**config.mk**
```make
export PLATFORM = asap7
export DESIGN_NAME = dut_bus_master_flat
export DESIGN_NICKNAME = d
export VERILOG_FILES = /design/src/rtl/dut_bus_pkg.sv /design/src/rtl/dut_bus_master_if.sv /design/src/rtl/sync_fifo.sv /design/src/rtl/dut_bus_master.sv /design/src/flat_wrapper.sv
export SDC_FILE = /design/constraint.sdc
export NUM_CORES = 1
export LEC_CHECK = 0
export BUFFER_PORTS_ARGS = -buffer_cell BUFx2_ASAP7_75t_R
export CAP_MARGIN = 20
export CORE_UTILIZATION = 65
export CORNER = TC
export CTS_BUF_LIST = BUFx4_ASAP7_75t_R
export DETAILED_ROUTE_END_ITERATION = 10
export GPL_ROUTABILITY_DRIVEN = 1
export PLACE_DENSITY = 0.95
export SETUP_SLACK_MARGIN = 2.0
export SLEW_MARGIN = 20
export SYNTH_ARGS = -nofsm -noshare
export SYNTH_HDL_FRONTEND = slang
export SYNTH_HIERARCHICAL = 1
export SYNTH_MINIMUM_KEEP_SIZE = 0
export SYNTH_SLANG_ARGS = --single-unit
```
**constraint.sdc**
```tcl
# times in ps, capacitances in fF
create_clock -name CLK -period 1100 [get_ports CLK]
set_clock_uncertainty 5 [all_clocks]
set_input_delay 55 -clock CLK [delete_from_list [all_inputs] [get_ports CLK]]
set_output_delay 55 -clock CLK [all_outputs]
set_load 1 [all_outputs]
```
**src/rtl/dut_bus_pkg.sv**
```systemverilog
// rtl/dut_bus_pkg.sv - shared types and constants for the dut bus master
package dut_bus_pkg;

  localparam int ADDR_W = 3;

  // dut address map
  localparam logic [ADDR_W-1:0] ADDR_STATUS = 3'd0;
  localparam logic [ADDR_W-1:0] ADDR_A      = 3'd1;
  localparam logic [ADDR_W-1:0] ADDR_B      = 3'd2;
  localparam logic [ADDR_W-1:0] ADDR_Y      = 3'd3;

  typedef struct packed {
    logic              is_read;
    logic [ADDR_W-1:0] address;
    logic              data;
  } cmd_t;

  typedef struct packed {
    logic [ADDR_W-1:0] address;
    logic              data;
  } rsp_t;

  typedef enum logic {
    ST_ISSUE = 1'b0,
    ST_DROP  = 1'b1
  } stall_state_e;

endpackage

```
**src/rtl/dut_bus_master_if.sv**
```systemverilog
// rtl/dut_bus_master_if.sv - command/response streams and dut method ports
interface dut_bus_master_if;
  import dut_bus_pkg::*;

  // command stream
  logic              cmd_valid;
  logic              cmd_ready;
  logic              cmd_is_read;
  logic [ADDR_W-1:0] cmd_address;
  logic              cmd_data;
  // response stream
  logic              rsp_valid;
  logic              rsp_ready;
  logic [ADDR_W-1:0] rsp_address;
  logic              rsp_data;
  // dut write method
  logic [ADDR_W-1:0] write_address;
  logic              write_data;
  logic              write_en;
  logic              write_rdy;
  // dut read method
  logic [ADDR_W-1:0] read_address;
  logic              read_en;
  logic              read_data;
  logic              read_rdy;
  // error reporting
  logic              timeout_err;
  logic [7:0]        drop_count;

  // the sequencer side
  modport master (
    input  cmd_valid, cmd_is_read, cmd_address, cmd_data,
    output cmd_ready,
    output rsp_valid, rsp_address, rsp_data,
    input  rsp_ready,
    output write_address, write_data, write_en,
    input  write_rdy,
    output read_address, read_en,
    input  read_data, read_rdy,
    output timeout_err, drop_count
  );

  // the environment side: command producer, response consumer and dut
  modport slave (
    output cmd_valid, cmd_is_read, cmd_address, cmd_data,
    input  cmd_ready,
    input  rsp_valid, rsp_address, rsp_data,
    output rsp_ready,
    input  write_address, write_data, write_en,
    output write_rdy,
    input  read_address, read_en,
    output read_data, read_rdy,
    input  timeout_err, drop_count
  );

endinterface

```
**src/rtl/sync_fifo.sv**
```systemverilog
// rtl/sync_fifo.sv - single-clock FIFO with wrap-bit pointers
module sync_fifo #(
  parameter int WIDTH = 4,
  parameter int DEPTH = 4
) (
  input  logic             clk,
  input  logic             rst,
  input  logic             push,
  input  logic [WIDTH-1:0] push_data,
  input  logic             pop,
  output logic [WIDTH-1:0] pop_data,
  output logic             full,
  output logic             empty
);

  localparam int AW = $clog2(DEPTH);

  logic [AW:0]      wr_ptr_q;
  logic [AW:0]      rd_ptr_q;
  logic [WIDTH-1:0] mem_q [DEPTH];
  logic             do_push;
  logic             do_pop;

  // a push while full is accepted only because the same-cycle pop frees the slot
  assign do_push = push & (~full | pop);
  assign do_pop  = pop & ~empty;

  assign empty    = (wr_ptr_q == rd_ptr_q);
  assign full     = (wr_ptr_q[AW] != rd_ptr_q[AW]) &&
                    (wr_ptr_q[AW-1:0] == rd_ptr_q[AW-1:0]);
  assign pop_data = mem_q[rd_ptr_q[AW-1:0]];

  // pointer advance; reset empties the FIFO
  always_ff @(posedge clk) begin
    if (rst) begin
      wr_ptr_q <= '0;
      rd_ptr_q <= '0;
    end else begin
      if (do_push) wr_ptr_q <= wr_ptr_q + (AW+1)'(1);
      if (do_pop)  rd_ptr_q <= rd_ptr_q + (AW+1)'(1);
    end
  end

  // storage write; contents need no reset since empty gates every read
  always_ff @(posedge clk) begin
    if (do_push) mem_q[wr_ptr_q[AW-1:0]] <= push_data;
  end

endmodule

```
**src/rtl/dut_bus_master.sv**
```systemverilog
// rtl/dut_bus_master.sv - queues commands, issues them to dut ports, drops stalled heads
module dut_bus_master
  import dut_bus_pkg::*;
#(
  parameter int CMD_DEPTH = 4,
  parameter int RSP_DEPTH = 4,
  parameter int TIMEOUT   = 16
) (
  input  logic              CLK,
  input  logic              RST,
  dut_bus_master_if.master  bus
);

  localparam int              CNT_W    = $clog2(TIMEOUT) + 1;
  localparam logic [CNT_W-1:0] CNT_LAST = CNT_W'(TIMEOUT - 1);

  cmd_t             cmd_in;
  cmd_t             head;
  logic             cmd_full;
  logic             cmd_empty;
  logic             cmd_push;
  logic             cmd_pop;
  logic             head_valid;

  rsp_t             rsp_in;
  rsp_t             rsp_head;
  logic             rsp_full;
  logic             rsp_empty;
  logic             rsp_pop;

  stall_state_e     state_q;
  logic [CNT_W-1:0] stall_cnt_q;
  logic             timeout_err_q;
  logic [7:0]       drop_count_q;

  logic             in_issue;
  logic             wr_fire;
  logic             rd_fire;
  logic             stall;

  // command side: ready follows registered occupancy only, and is low in reset
  assign bus.cmd_ready = ~RST & ~cmd_full;
  assign cmd_push      = bus.cmd_valid & bus.cmd_ready;
  assign cmd_in        = '{is_read: bus.cmd_is_read,
                           address: bus.cmd_address,
                           data:    bus.cmd_data};

  sync_fifo #(
    .WIDTH ($bits(cmd_t)),
    .DEPTH (CMD_DEPTH)
  ) u_cmd_fifo (
    .clk       (CLK),
    .rst       (RST),
    .push      (cmd_push),
    .push_data (cmd_in),
    .pop       (cmd_pop),
    .pop_data  (head),
    .full      (cmd_full),
    .empty     (cmd_empty)
  );

  assign head_valid = ~cmd_empty;
  assign in_issue   = (state_q == ST_ISSUE) & ~RST;

  // en pulses are combinational so a command retires in the cycle its rdy is seen
  assign wr_fire = head_valid & in_issue & ~head.is_read & bus.write_rdy;
  assign rd_fire = head_valid & in_issue &  head.is_read & bus.read_rdy & ~rsp_full;
  assign stall   = head_valid & (state_q == ST_ISSUE) & ~wr_fire & ~rd_fire;

  assign bus.write_en      = wr_fire;
  assign bus.read_en       = rd_fire;
  assign bus.write_address = head_valid ? head.address : '0;
  assign bus.write_data    = head_valid ? head.data    : 1'b0;
  assign bus.read_address  = head_valid ? head.address : '0;

  // the DROP cycle retires the head without any en
  assign cmd_pop = wr_fire | rd_fire | (head_valid & (state_q == ST_DROP));

  // response side
  assign rsp_in  = '{address: head.address, data: bus.read_data};
  assign rsp_pop = ~rsp_empty & bus.rsp_ready;

  sync_fifo #(
    .WIDTH ($bits(rsp_t)),
    .DEPTH (RSP_DEPTH)
  ) u_rsp_fifo (
    .clk       (CLK),
    .rst       (RST),
    .push      (rd_fire),
    .push_data (rsp_in),
    .pop       (rsp_pop),
    .pop_data  (rsp_head),
    .full      (rsp_full),
    .empty     (rsp_empty)
  );

  assign bus.rsp_valid   = ~rsp_empty;
  assign bus.rsp_address = rsp_head.address;
  assign bus.rsp_data    = rsp_head.data;

  assign bus.timeout_err = timeout_err_q;
  assign bus.drop_count  = drop_count_q;

  // stall FSM: count consecutive non-issuing head cycles, drop the head on expiry
  always_ff @(posedge CLK) begin
    if (RST) begin
      state_q       <= ST_ISSUE;
      stall_cnt_q   <= '0;
      timeout_err_q <= 1'b0;
      drop_count_q  <= 8'd0;
    end else if (state_q == ST_ISSUE) begin
      if (stall) begin
        if (stall_cnt_q == CNT_LAST) begin
          state_q     <= ST_DROP;
          stall_cnt_q <= '0;
        end else begin
          stall_cnt_q <= stall_cnt_q + CNT_W'(1);
        end
      end else begin
        stall_cnt_q <= '0;
      end
    end else begin
      state_q       <= ST_ISSUE;
      stall_cnt_q   <= '0;
      timeout_err_q <= 1'b1;
      if (drop_count_q != 8'hFF) drop_count_q <= drop_count_q + 8'd1;
    end
  end

endmodule

```
**src/flat_wrapper.sv**
```systemverilog
// flat-port wrapper written by rule: the top's interface ports become plain ports
module dut_bus_master_flat import dut_bus_pkg::*;
#(
  parameter int CMD_DEPTH = 4,
  parameter int RSP_DEPTH = 4,
  parameter int TIMEOUT   = 16
)
  (CLK, RST, bus_cmd_valid, bus_cmd_is_read, bus_cmd_address, bus_cmd_data, bus_cmd_ready, bus_rsp_valid, bus_rsp_address, bus_rsp_data, bus_rsp_ready, bus_write_address, bus_write_data, bus_write_en, bus_write_rdy, bus_read_address, bus_read_en, bus_read_data, bus_read_rdy, bus_timeout_err, bus_drop_count);
  dut_bus_master_if bus_i ();
  input  logic CLK;
  input  logic RST;
  input wire logic [$bits(bus_i.cmd_valid)-1:0] bus_cmd_valid;
  input wire logic [$bits(bus_i.cmd_is_read)-1:0] bus_cmd_is_read;
  input wire logic [$bits(bus_i.cmd_address)-1:0] bus_cmd_address;
  input wire logic [$bits(bus_i.cmd_data)-1:0] bus_cmd_data;
  output wire logic [$bits(bus_i.cmd_ready)-1:0] bus_cmd_ready;
  output wire logic [$bits(bus_i.rsp_valid)-1:0] bus_rsp_valid;
  output wire logic [$bits(bus_i.rsp_address)-1:0] bus_rsp_address;
  output wire logic [$bits(bus_i.rsp_data)-1:0] bus_rsp_data;
  input wire logic [$bits(bus_i.rsp_ready)-1:0] bus_rsp_ready;
  output wire logic [$bits(bus_i.write_address)-1:0] bus_write_address;
  output wire logic [$bits(bus_i.write_data)-1:0] bus_write_data;
  output wire logic [$bits(bus_i.write_en)-1:0] bus_write_en;
  input wire logic [$bits(bus_i.write_rdy)-1:0] bus_write_rdy;
  output wire logic [$bits(bus_i.read_address)-1:0] bus_read_address;
  output wire logic [$bits(bus_i.read_en)-1:0] bus_read_en;
  input wire logic [$bits(bus_i.read_data)-1:0] bus_read_data;
  input wire logic [$bits(bus_i.read_rdy)-1:0] bus_read_rdy;
  output wire logic [$bits(bus_i.timeout_err)-1:0] bus_timeout_err;
  output wire logic [$bits(bus_i.drop_count)-1:0] bus_drop_count;
  assign bus_i.cmd_valid = bus_cmd_valid;
  assign bus_i.cmd_is_read = bus_cmd_is_read;
  assign bus_i.cmd_address = bus_cmd_address;
  assign bus_i.cmd_data = bus_cmd_data;
  assign bus_cmd_ready = bus_i.cmd_ready;
  assign bus_rsp_valid = bus_i.rsp_valid;
  assign bus_rsp_address = bus_i.rsp_address;
  assign bus_rsp_data = bus_i.rsp_data;
  assign bus_i.rsp_ready = bus_rsp_ready;
  assign bus_write_address = bus_i.write_address;
  assign bus_write_data = bus_i.write_data;
  assign bus_write_en = bus_i.write_en;
  assign bus_i.write_rdy = bus_write_rdy;
  assign bus_read_address = bus_i.read_address;
  assign bus_read_en = bus_i.read_en;
  assign bus_i.read_data = bus_read_data;
  assign bus_i.read_rdy = bus_read_rdy;
  assign bus_timeout_err = bus_i.timeout_err;
  assign bus_drop_count = bus_i.drop_count;
  dut_bus_master #(.CMD_DEPTH(CMD_DEPTH), .RSP_DEPTH(RSP_DEPTH), .TIMEOUT(TIMEOUT)) u_core (.CLK(CLK), .RST(RST), .bus(bus_i));
endmodule
```
**asap7_excerpts/config.mk**
```make
# From asap7/config.mk (excerpt)
# The design's config.mk overrides what is set with ?=.
export DONT_USE_CELLS          = *x1p*_ASAP7* *xp*_ASAP7*
export DONT_USE_CELLS          += SDF* ICG*
export IO_PLACER_H             ?= M4
export IO_PLACER_V             ?= M5
export PLACE_DENSITY ?= 0.60
export MIN_ROUTING_LAYER       ?= M2
export MIN_CLK_ROUTING_LAYER   ?= M4
export MAX_ROUTING_LAYER       ?= M7
```
**asap7_excerpts/tech.lef**
```lef
# From asap7/lef/asap7_tech_1x_201209.lef (excerpt)
LAYER M2
  TYPE ROUTING ;
  DIRECTION HORIZONTAL ;
  WIDTH 0.018 ;
  PITCH 0.045 0.036 ;
END M2
LAYER M3
  TYPE ROUTING ;
  DIRECTION VERTICAL ;
  PITCH 0.036 ;
  WIDTH 0.018 ;
END M3
LAYER M4
  TYPE ROUTING ;
  DIRECTION HORIZONTAL ;
  PITCH 0.048 ;
  WIDTH 0.024 ;
END M4
LAYER M5
  TYPE ROUTING ;
  DIRECTION VERTICAL ;
  PITCH 0.048 ;
  WIDTH 0.024 ;
END M5
LAYER M6
  TYPE ROUTING ;
  DIRECTION HORIZONTAL ;
  PITCH 0.064 ;
  WIDTH 0.032 ;
END M6
LAYER M7
  TYPE ROUTING ;
  DIRECTION VERTICAL ;
  PITCH 0.064 ;
  WIDTH 0.032 ;
  TYPE ROUTING ;
  DIRECTION VERTICAL ;
END M7
# From asap7/lef/asap7sc7p5t_28_R_1x_220121a.lef (excerpt)
SITE asap7sc7p5t
  CLASS CORE ;
  SIZE 0.054 BY 0.270 ;
END asap7sc7p5t
```
**asap7_excerpts/setRC.tcl**
```tcl
# From asap7/setRC.tcl (excerpt)
# Resistance in kohm and capacitance in fF, per um of wire. Final timing uses extracted values instead.
set_layer_rc -layer M2 -resistance 4.62311E-02 -capacitance 1.84542E-01
set_layer_rc -layer M3 -resistance 3.63251E-02 -capacitance 1.53955E-01
set_layer_rc -layer M4 -resistance 2.03083E-02 -capacitance 1.89434E-01
set_layer_rc -layer M5 -resistance 1.93005E-02 -capacitance 1.71593E-01
set_layer_rc -layer M6 -resistance 1.18619E-02 -capacitance 1.76146E-01
set_layer_rc -layer M7 -resistance 1.25311E-02 -capacitance 1.47030E-01
set_wire_rc -signal -resistance 3.23151E-02 -capacitance 1.73323E-01
set_wire_rc -clock -resistance 5.13971E-02 -capacitance 1.44549E-01
```
**asap7_excerpts/cells.lib**
```liberty
/* Excerpt of the cell library that the flow read, with its values unchanged. Cells: for some kinds
   of gate, the type with the most total area after synthesis. Some cells of the worst setup path
   after synthesis are included. Delay tables are given for some arcs of that path, cut to the rows
   and columns near its slews and loads. Units and nominal conditions, the same in each file, are
   given once. Other cells, attributes and tables are omitted. */
/* asap7/lib/NLDM/asap7sc7p5t_INVBUF_RVT_TT_nldm_220122.lib.gz */
library (asap7sc7p5t_INVBUF_RVT_TT_nldm_211120) {
  delay_model : table_lookup;
  capacitive_load_unit (1,ff);
  leakage_power_unit : "1pW";
  time_unit : "1ps";
  voltage_unit : "1V";
  nom_temperature : 25;
  nom_voltage : 0.7;
  operating_conditions (PVT_0P7V_25C) {
    process : 1;
    temperature : 25;
    voltage : 0.7;
  }
  lu_table_template (delay_template_7x7_x1) {
    variable_1 : input_net_transition;
    variable_2 : total_output_net_capacitance;
  }
  cell (BUFx2_ASAP7_75t_R) {
    area : 0.0729;
    pin (Y) {
      direction : output;
      function : "A";
      timing () {
        related_pin : "A";
        timing_sense : positive_unate;
        timing_type : combinational;
        cell_rise (delay_template_7x7_x1) {
          index_1 ("20, 40");
          index_2 ("5.76, 11.52");
          values ( \
            "31.5351, 43.0399", \
            "37.1229, 48.6769" \
          );
        }
      }
    }
    pin (A) {
      direction : input;
      capacitance : 0.534279;
      rise_capacitance : 0.534279;
      fall_capacitance : 0.53423;
    }
  }
  cell (INVx1_ASAP7_75t_R) {
    area : 0.04374;
    leakage_power () {
      value : 51.1588;
    }
    pin (Y) {
      direction : output;
      function : "!A";
    }
    pin (A) {
      direction : input;
      capacitance : 0.619928;
      rise_capacitance : 0.619928;
      fall_capacitance : 0.619647;
    }
  }
}
/* asap7/lib/NLDM/asap7sc7p5t_OA_RVT_TT_nldm_211120.lib.gz */
library (asap7sc7p5t_OA_RVT_TT_nldm_211120) {
  lu_table_template (delay_template_7x7_x1) {
    variable_1 : input_net_transition;
    variable_2 : total_output_net_capacitance;
  }
  cell (OA21x2_ASAP7_75t_R) {
    area : 0.10206;
    pin (Y) {
      direction : output;
      function : "(A1 * B) + (A2 * B)";
      timing () {
        related_pin : "A2";
        timing_sense : positive_unate;
        timing_type : combinational;
        cell_rise (delay_template_7x7_x1) {
          index_1 ("20, 40");
          index_2 ("1.44, 2.88, 5.76");
          values ( \
            "25.0815, 28.7889, 35.1427", \
            "30.4579, 34.2161, 40.6171" \
          );
        }
      }
    }
    pin (A1) {
      direction : input;
      capacitance : 0.554684;
      rise_capacitance : 0.547145;
      fall_capacitance : 0.554684;
    }
    pin (A2) {
      direction : input;
      capacitance : 0.584891;
      rise_capacitance : 0.583924;
      fall_capacitance : 0.584891;
    }
    pin (B) {
      direction : input;
      capacitance : 0.572654;
      rise_capacitance : 0.572654;
      fall_capacitance : 0.565111;
    }
  }
}
/* asap7/lib/NLDM/asap7sc7p5t_SEQ_RVT_TT_nldm_220123.lib */
library (asap7sc7p5t_SEQ_RVT_TT_nldm_220123) {
  lu_table_template (delay_template_7x7) {
    variable_1 : input_net_transition;
    variable_2 : total_output_net_capacitance;
  }
  cell (DFFHQNx1_ASAP7_75t_R) {
    area : 0.2916;
    leakage_power () {
      value : 229.737;
    }
    pin (QN) {
      direction : output;
      function : "IQN";
      timing () {
        related_pin : "CLK";
        timing_sense : non_unate;
        timing_type : rising_edge;
        cell_rise (delay_template_7x7) {
          index_1 ("5, 10, 20");
          index_2 ("0.72, 1.44, 2.88");
          values ( \
            "46.8856, 51.7585, 59.6949", \
            "48.6113, 53.4897, 61.4278", \
            "51.8696, 56.7494, 64.6866" \
          );
        }
      }
    }
    pin (CLK) {
      direction : input;
      capacitance : 0.474736;
      rise_capacitance : 0.474467;
      fall_capacitance : 0.474736;
    }
    pin (D) {
      direction : input;
      capacitance : 0.558822;
      rise_capacitance : 0.558822;
      fall_capacitance : 0.555706;
    }
    ff (IQN,IQNN) {
      clocked_on : "CLK";
      next_state : "!D";
    }
  }
}
/* asap7/lib/NLDM/asap7sc7p5t_SIMPLE_RVT_TT_nldm_211120.lib.gz */
library (asap7sc7p5t_SIMPLE_RVT_TT_nldm_211120) {
  lu_table_template (delay_template_7x7_x1) {
    variable_1 : input_net_transition;
    variable_2 : total_output_net_capacitance;
  }
  cell (AND3x1_ASAP7_75t_R) {
    area : 0.08748;
    leakage_power () {
      value : 100.76;
    }
    pin (Y) {
      direction : output;
      function : "(A * B * C)";
    }
    pin (A) {
      direction : input;
      capacitance : 0.589755;
      rise_capacitance : 0.589102;
      fall_capacitance : 0.589755;
    }
    pin (B) {
      direction : input;
      capacitance : 0.553015;
      rise_capacitance : 0.553015;
      fall_capacitance : 0.541101;
    }
    pin (C) {
      direction : input;
      capacitance : 0.55229;
      rise_capacitance : 0.55229;
      fall_capacitance : 0.539277;
    }
  }
  cell (NAND2x1_ASAP7_75t_R) {
    area : 0.08748;
    pin (Y) {
      direction : output;
      function : "(!A) + (!B)";
      timing () {
        related_pin : "A";
        timing_sense : negative_unate;
        timing_type : combinational;
        cell_rise (delay_template_7x7_x1) {
          index_1 ("5, 10, 20");
          index_2 ("0.72, 1.44");
          values ( \
            "10.3771, 13.3413", \
            "12.0925, 15.154", \
            "15.7507, 18.7545" \
          );
        }
      }
    }
    pin (A) {
      direction : input;
      capacitance : 0.990183;
      rise_capacitance : 0.990183;
      fall_capacitance : 0.953971;
    }
    pin (B) {
      direction : input;
      capacitance : 0.990331;
      rise_capacitance : 0.988843;
      fall_capacitance : 0.990331;
    }
  }
}
```
## Word level (Yosys, flattened, before mapping)

Memories as Yosys holds them, arrays and structs flattened. A register that Yosys moved wholly into a read port is not among the register bits.
Cells that the tools add are included.

| word-level totals | value |
|---|---|
| register bits after elaboration | 27 |
| memory bits (writable) | 36 |
| output and inout bits | 24 |
| memories | 2 |

| operators by class | value |
|---|---|
| add/sub/neg operators | 6 |
| eq/ne operators | 8 |
| muxes and demuxes | 11 |
| bitwise operators | 32 |
| reductions and logical operators | 5 |

Memory list:

| memory | depth | bits a word | read ports | clocked after Yosys merged registers in | write ports | RTL line | source |
|---|---|---|---|---|---|---|---|
| u_core.u_cmd_fifo.mem_q | 4 | 5 | 1 | 1 | 1 | sync_fifo.sv:20 | `logic [WIDTH-1:0] mem_q [DEPTH];` |
| u_core.u_rsp_fifo.mem_q | 4 | 4 | 1 | 1 | 1 | sync_fifo.sv:20 |  |

Operators by type and width:

| kind | count |
|---|---|
| $and A1 B1 Y1 | 18 |
| $add A3 B1 Y3 const B | 4 |
| $not A1 Y1 | 10 |
| $add A8 B1 Y8 const B | 1 |
| $mux W2 | 4 |
| $ne A8 B8 Y1 const B | 1 |
| $eq A3 B3 Y1 | 2 |
| $mux W1 | 6 |
| $add A5 B1 Y5 const B | 1 |
| $eq A5 B4 Y1 const B | 1 |
| $eq A2 B2 Y1 | 2 |
| $or A1 B1 Y1 | 4 |
| $reduce_or A4 Y1 | 1 |
| $mux W3 | 1 |
| $reduce_or A3 Y1 | 1 |
| $logic_and A1 B1 Y1 | 2 |
| $ne A1 B1 Y1 | 2 |
| $reduce_and A2 Y1 | 1 |

## Depth between registers and ports, before layout

| logic depth | value |
|---|---|
| word-level depth | 12 |
| depth in mapped cells | 13 |
| depth with buffers taken out | 11 |

## By module

The synthesis kept the hierarchy.

Modules (own cells, without submodules):

| module | instances | cells an instance | area each (sq um) | seq. area each (sq um) |
|---|---|---|---|---|
| sync_fifo (u_core.u_cmd_fifo) | 1 | 165 | 20.689 | 8.165 |
| sync_fifo (u_core.u_rsp_fifo) | 1 | 140 | 17.613 | 6.998 |
| dut_bus_master | 1 | 90 | 11.081 | 4.374 |

## Worst setup path after synthesis

Ideal clock, no wire load.

| timing | value |
|---|---|
| kind | reg-to-reg |
| start | register with a tool-made name |
| end | register u_core.u_cmd_fifo.wr_ptr_q[0] |
| setup time | 20.2 ps |
| arrival | 349.9 ps |
| path slack | 724.9 ps |
| stages on the path, launching flop included | 13 |
| clock period less this slack | 375.1 ps |
| path through | DFFHQNx1 BUFx2 NAND2x1 OA211x2 AO21x1 AND2x2 AOI22x1 OA21x2 NOR2x1 OR4x2 BUFx12f NAND2x1 AND3x2 |

RTL lines:

| element | RTL line | source |
|---|---|---|
| to (signal assigned) | sync_fifo.sv:39 | `if (do_push) wr_ptr_q <= wr_ptr_q + (AW+1)'(1);` |
| to (decl) | sync_fifo.sv:18 | `logic [AW:0] wr_ptr_q;` |

## Cells and area after synthesis, for the excerpt's cell types

Instances and area:

| library cell | count | total area (sq um) |
|---|---|---|
| DFFHQNx1 | 67 | 19.537 |
| AND3x1 | 54 | 4.724 |
| INVx1 | 67 | 2.931 |
| NAND2x1 | 13 | 1.137 |
| OA21x2 | 9 | 0.919 |
| BUFx2 | 9 | 0.656 |
| types not in the excerpt (27) | 176 | 19.479 |
| total | 395 | 49.382 |

## Slew, load and delay along the worst setup path after synthesis

Ideal clock, no wire load.

| start of the path | value |
|---|---|
| kind | reg-to-reg |
| launch clock arrival | 0.0 ps |

Arcs:

| library cell | arc | edges | input slew (ps) | load capacitance (fF) | arc delay (ps) |
|---|---|---|---|---|---|
| DFFHQNx1 | CLK to QN | rise to rise | 0.0 | 1.07 | 47.5 |
| BUFx2 | A to Y | rise to rise | 21.2 | 10.03 | 40.4 |
| NAND2x1 | B to Y | rise to fall | 47.4 | 0.39 | 11.5 |
| OA211x2 | B to Y | fall to fall | 13.6 | 0.57 | 35.6 |
| AO21x1 | B to Y | fall to fall | 12.6 | 1.09 | 24.3 |
| AND2x2 | A to Y | fall to fall | 12.9 | 1.66 | 23.3 |
| AOI22x1 | B2 to Y | fall to rise | 10.7 | 1.11 | 15.2 |
| OA21x2 | A2 to Y | rise to rise | 20.5 | 1.02 | 24.1 |
| NOR2x1 | B to Y | rise to fall | 10.9 | 1.67 | 12.6 |
| OR4x2 | A to Y | fall to fall | 18.3 | 4.09 | 51.1 |
| BUFx12f | A to Y | fall to fall | 26.8 | 9.74 | 25.3 |
| NAND2x1 | A to Y | fall to rise | 11.5 | 0.55 | 11.9 |
| AND3x2 | B to Y | rise to rise | 12.5 | 0.56 | 27.0 |

| at the end point | value |
|---|---|
| arrival | 349.9 ps |
| data required time | 1074.8 ps |
| path slack | 724.9 ps |

==> flow_summary_export.csv <==
group,metric,value,unit
floorplanning,dieArea,115,um2
routing,routed-via-count,3280,
routing,via_per_inst,6.68,
critical_path,crit_chain,"NAND2x1, OA211x2, AO21x1, AND2x2, AOI22x1, OA21x2, NOR2x1, OR4x2, AO21x1, OA211x2",
global_routing,gr-total-overflow,0,
power,peakVddDrop,1.03,mV
sta,rsz0062_at_grt,"no",
sta,period_needed,452,ps
job,cap_violations,0,
synthesis,yosys.area.top_type_share,39.6,%
critical_path,cp-endpoint,"u_core/u_cmd_fifo/wr_ptr_q[1]",
critical_path,critPathTopFamily,"compound AO/OA/AOI/OAI gates",
routing,antenna_left,0,
place,post-dp-hpwl,638,um
cts,hold_buffers,0,
sta,setup_viol,0,
cts,cts_max_level,3,
cells_and_area,area_growth_syn_to_layout,8.00,%
sta,fmax,2.21,GHz
sta,relSlewSlack,49.5,%
global_routing,grt_max_degree,25,
critical_path,crit_type,"reg2reg",
synthesis,synth_cell_type_count,33,
synthesis,synthArstFlopShare,0,%
critical_path,slowest_delay,122,ps
cts,cts_root_buf,"BUFx4",
floorplanning,rows,31,
cts,cts_made_buffers,9,
synthesis,synth_warnings,35,
synthesis,syn_inst,395,
critical_path,start_kind,"flip-flop",
routing,drt-total-wl,815,um
critical_path,worst-path-stages,10,
outcome,outcome,"complete, no violations",
sta,finalSetupTns,0,ps
cts,cts.clk_slew.worst_paths,23,ps
place,io_buffer_count,35,
cts,cts_resized,0,
floorplanning,core_area,72.3,um2
cells_and_area,diodes,0,
synthesis,syn_area,49.4,um2
synthesis,yosysSeqAreaShare,39.6,%
cells_and_area,layout-drive-gt1-share,31.9,%
cts,cts_tree,"done",
routing,wl_m4,80,um
global_routing,grt_pass1_wl,1350,um
synthesis,avgSynthCellArea,0.125,um2
critical_path,cp.required,1152,ps
synthesis,synth_ff_type,"DFFHQNx1",
sta,timing.final.crit_share,41.1,%
cts,cts_sinks,67,
routing,post-route-drc-count,0,
critical_path,critPathCaptureType,"flip-flop",
cts,insertion_delay,62,ps
critical_path,reg2reg_to,"u_core/u_cmd_fifo/wr_ptr_q[1]",
sta,tightestPinTransition,162,ps
floorplanning,die_w,10.7,um
critical_path,path_max_fanout,21,
routing,firstDrtPassIters,4,
cells_and_area,nNetsFinal,436,
sta,drv_slew,0,
power,p_leak,0.0504,uW
critical_path,critPathBufInv,0,
cts,cts_setup_buffers,0,
synthesis,yosysTopAreaCell,"DFFHQNx1",
floorplanning,die_y,10.7,um
global_routing,grt_use_total,9.26,%
place,gp_congestion,0.534,
hold_path,hold_path.class,"in2reg",
hold_path,min_from,"bus_read_data",
critical_path,rr_worst_depth,10,
synthesis,synthTopCellsByArea,"DFFHQNx1, AND3x1, INVx1",
critical_path,arrival,504,ps
synthesis,syn-num-nets,407,
routing,avgRoutedWirePerCell,1.66,um
synthesis,synth_commonest_cells,"DFFHQNx1, INVx1, AND3x1",
floorplanning,initial_core_util,68.3,%
routing,drtIter0Drc,99,
cells_and_area,post-route-util,73.8,%
floorplanning,io_pins,36,
cells_and_area,fillers,362,
critical_path,r2r_slack,648,ps
critical_path,slowest_stage,"DFFHQNx1",
routing,m3_length,422,um
routing,m2_length,293,um
global_routing,first_global_vias,3154,
sta,finalHoldViolCount,0,
power,power.density,2920,mW/mm2
synthesis,ys_ff_latch,67,
cts,cts_buffer_depth,2,
-- logic make-up (layout without fill, tap and decap cells) --
logic type / count (synthesis) / count (layout) / share of synthesized area [%]
simple gates: 133 / 133 / 24.9
compound gates: 96 / 96 / 20.9
buf+inv: 84 / 118 / 9.63
flops: 67 / 67 / 39.6
xor+xnor: 15 / 15 / 4.99
-- state kept, by name (all words and copies together), names as in the netlist, named ones only --
signal	count
u_core/u_rsp_fifo/mem_q	16
u_core/bus.drop_count	8
u_core/u_cmd_fifo/rd_ptr_q	3
u_core/u_rsp_fifo/wr_ptr_q	3
u_core/state_q	1
u_core/u_cmd_fifo/mem_q	20
u_core/bus.timeout_err	1
u_core/stall_cnt_q	5
u_core/u_cmd_fifo/wr_ptr_q	3
u_core/u_rsp_fifo/rd_ptr_q	3
-- how the worst min path moves through the flow --
stage                                     to  cells past startpoint
2_1_floorplan         u_core/bus.timeout_err                      1
3_3_place_gp          u_core/bus.timeout_err                      1
3_5_place_dp                  u_core/state_q                      1
4_1_cts        u_core/u_rsp_fifo/mem_q[3][0]                      3
5_1_grt        u_core/u_rsp_fifo/mem_q[3][0]                      3
6_report       u_core/u_rsp_fifo/mem_q[3][0]                      3
-- cell type report --
| type | instances | area [um2] | area share, % |
|---|---|---|---|
| multi-input cells | 244 | 25.1 | 47.0 |
| clock buffers | 10 | 1.02 | 1.91 |
| well taps | 62 | 1.81 | 3.39 |
| flip-flops and latches | 67 | 19.5 | 36.6 |
| inverters | 67 | 2.93 | 5.49 |
| repair buffers | 35 | 2.55 | 4.78 |
| clock inverters | 6 | 0.394 | 0.738 |
-- worst reg2reg max path, stage delays in order, from the launching register on --
cell and delay, ps:
DFFHQNx1 122, NAND2x1 17, OA211x2 41, AO21x1 26, AND2x2 24, AOI22x1 17
OA21x2 26, NOR2x1 16, OR4x2 78, AO21x1 40, OA211x2 35
-- metal layers --
metal | track usage, % | share of wire (%)
M2 | 19.2 | 36
M6 | 0 | 0
M3 | 20.0 | 52
M4 | 3.17 | 9.8
M7 | 0 | 0
M5 | 2.51 | 2.2
-- power by group --
part	switching [uW]	internal, uW	leakage [uW]	total [uW]
registers	3.37	81.7	0.0149	85.1
logic	11.8	14.7	0.0339	26.5
clock network	26.0	18.0	0.00158	43.9
total	41.2	114	0.0504	156
-- stage by stage --
| stage | worst slack [ps] | area (um2) | power (uW) | instances | hold WS [ps] |
|---|---|---|---|---|---|
| after floorplan | 725 | 49.4 | 109 | 395 | 46.0 |
| after global placement | 663 | 51.9 | 114 | 475 | 47.7 |
| after detailed placement | 651 | 51.9 | 115 | 475 | 48.9 |
| after CTS | 651 | 53.3 | 156 | 491 | 24.0 |
| after global routing | 633 | 53.3 | 160 | 491 | 21.8 |
| final | 648 | 53.3 | 156 | 491 | 24.5 |
-- cell usage in the layout (no fill, tap or decap), drive strengths merged --
cell type,Yosys,layout
XNOR2,8,8
AOI22,1,1
OR4,3,3
OAI21,6,6
AND4,2,2
AO31,2,2
DFFHQN,67,67
AO21,56,56
INV,67,73
OR2,2,2
OA21,9,9
AOI211,4,4
XOR2,7,7
NOR2,21,21
AND5,2,2
OR3,14,14
OR5,2,2
AND3,56,56
AOI21,6,6
AND2,12,12
NAND2,19,19
BUF,17,45
OA211,12,12
No activity file was read; power rests on OpenSTA's default activity.
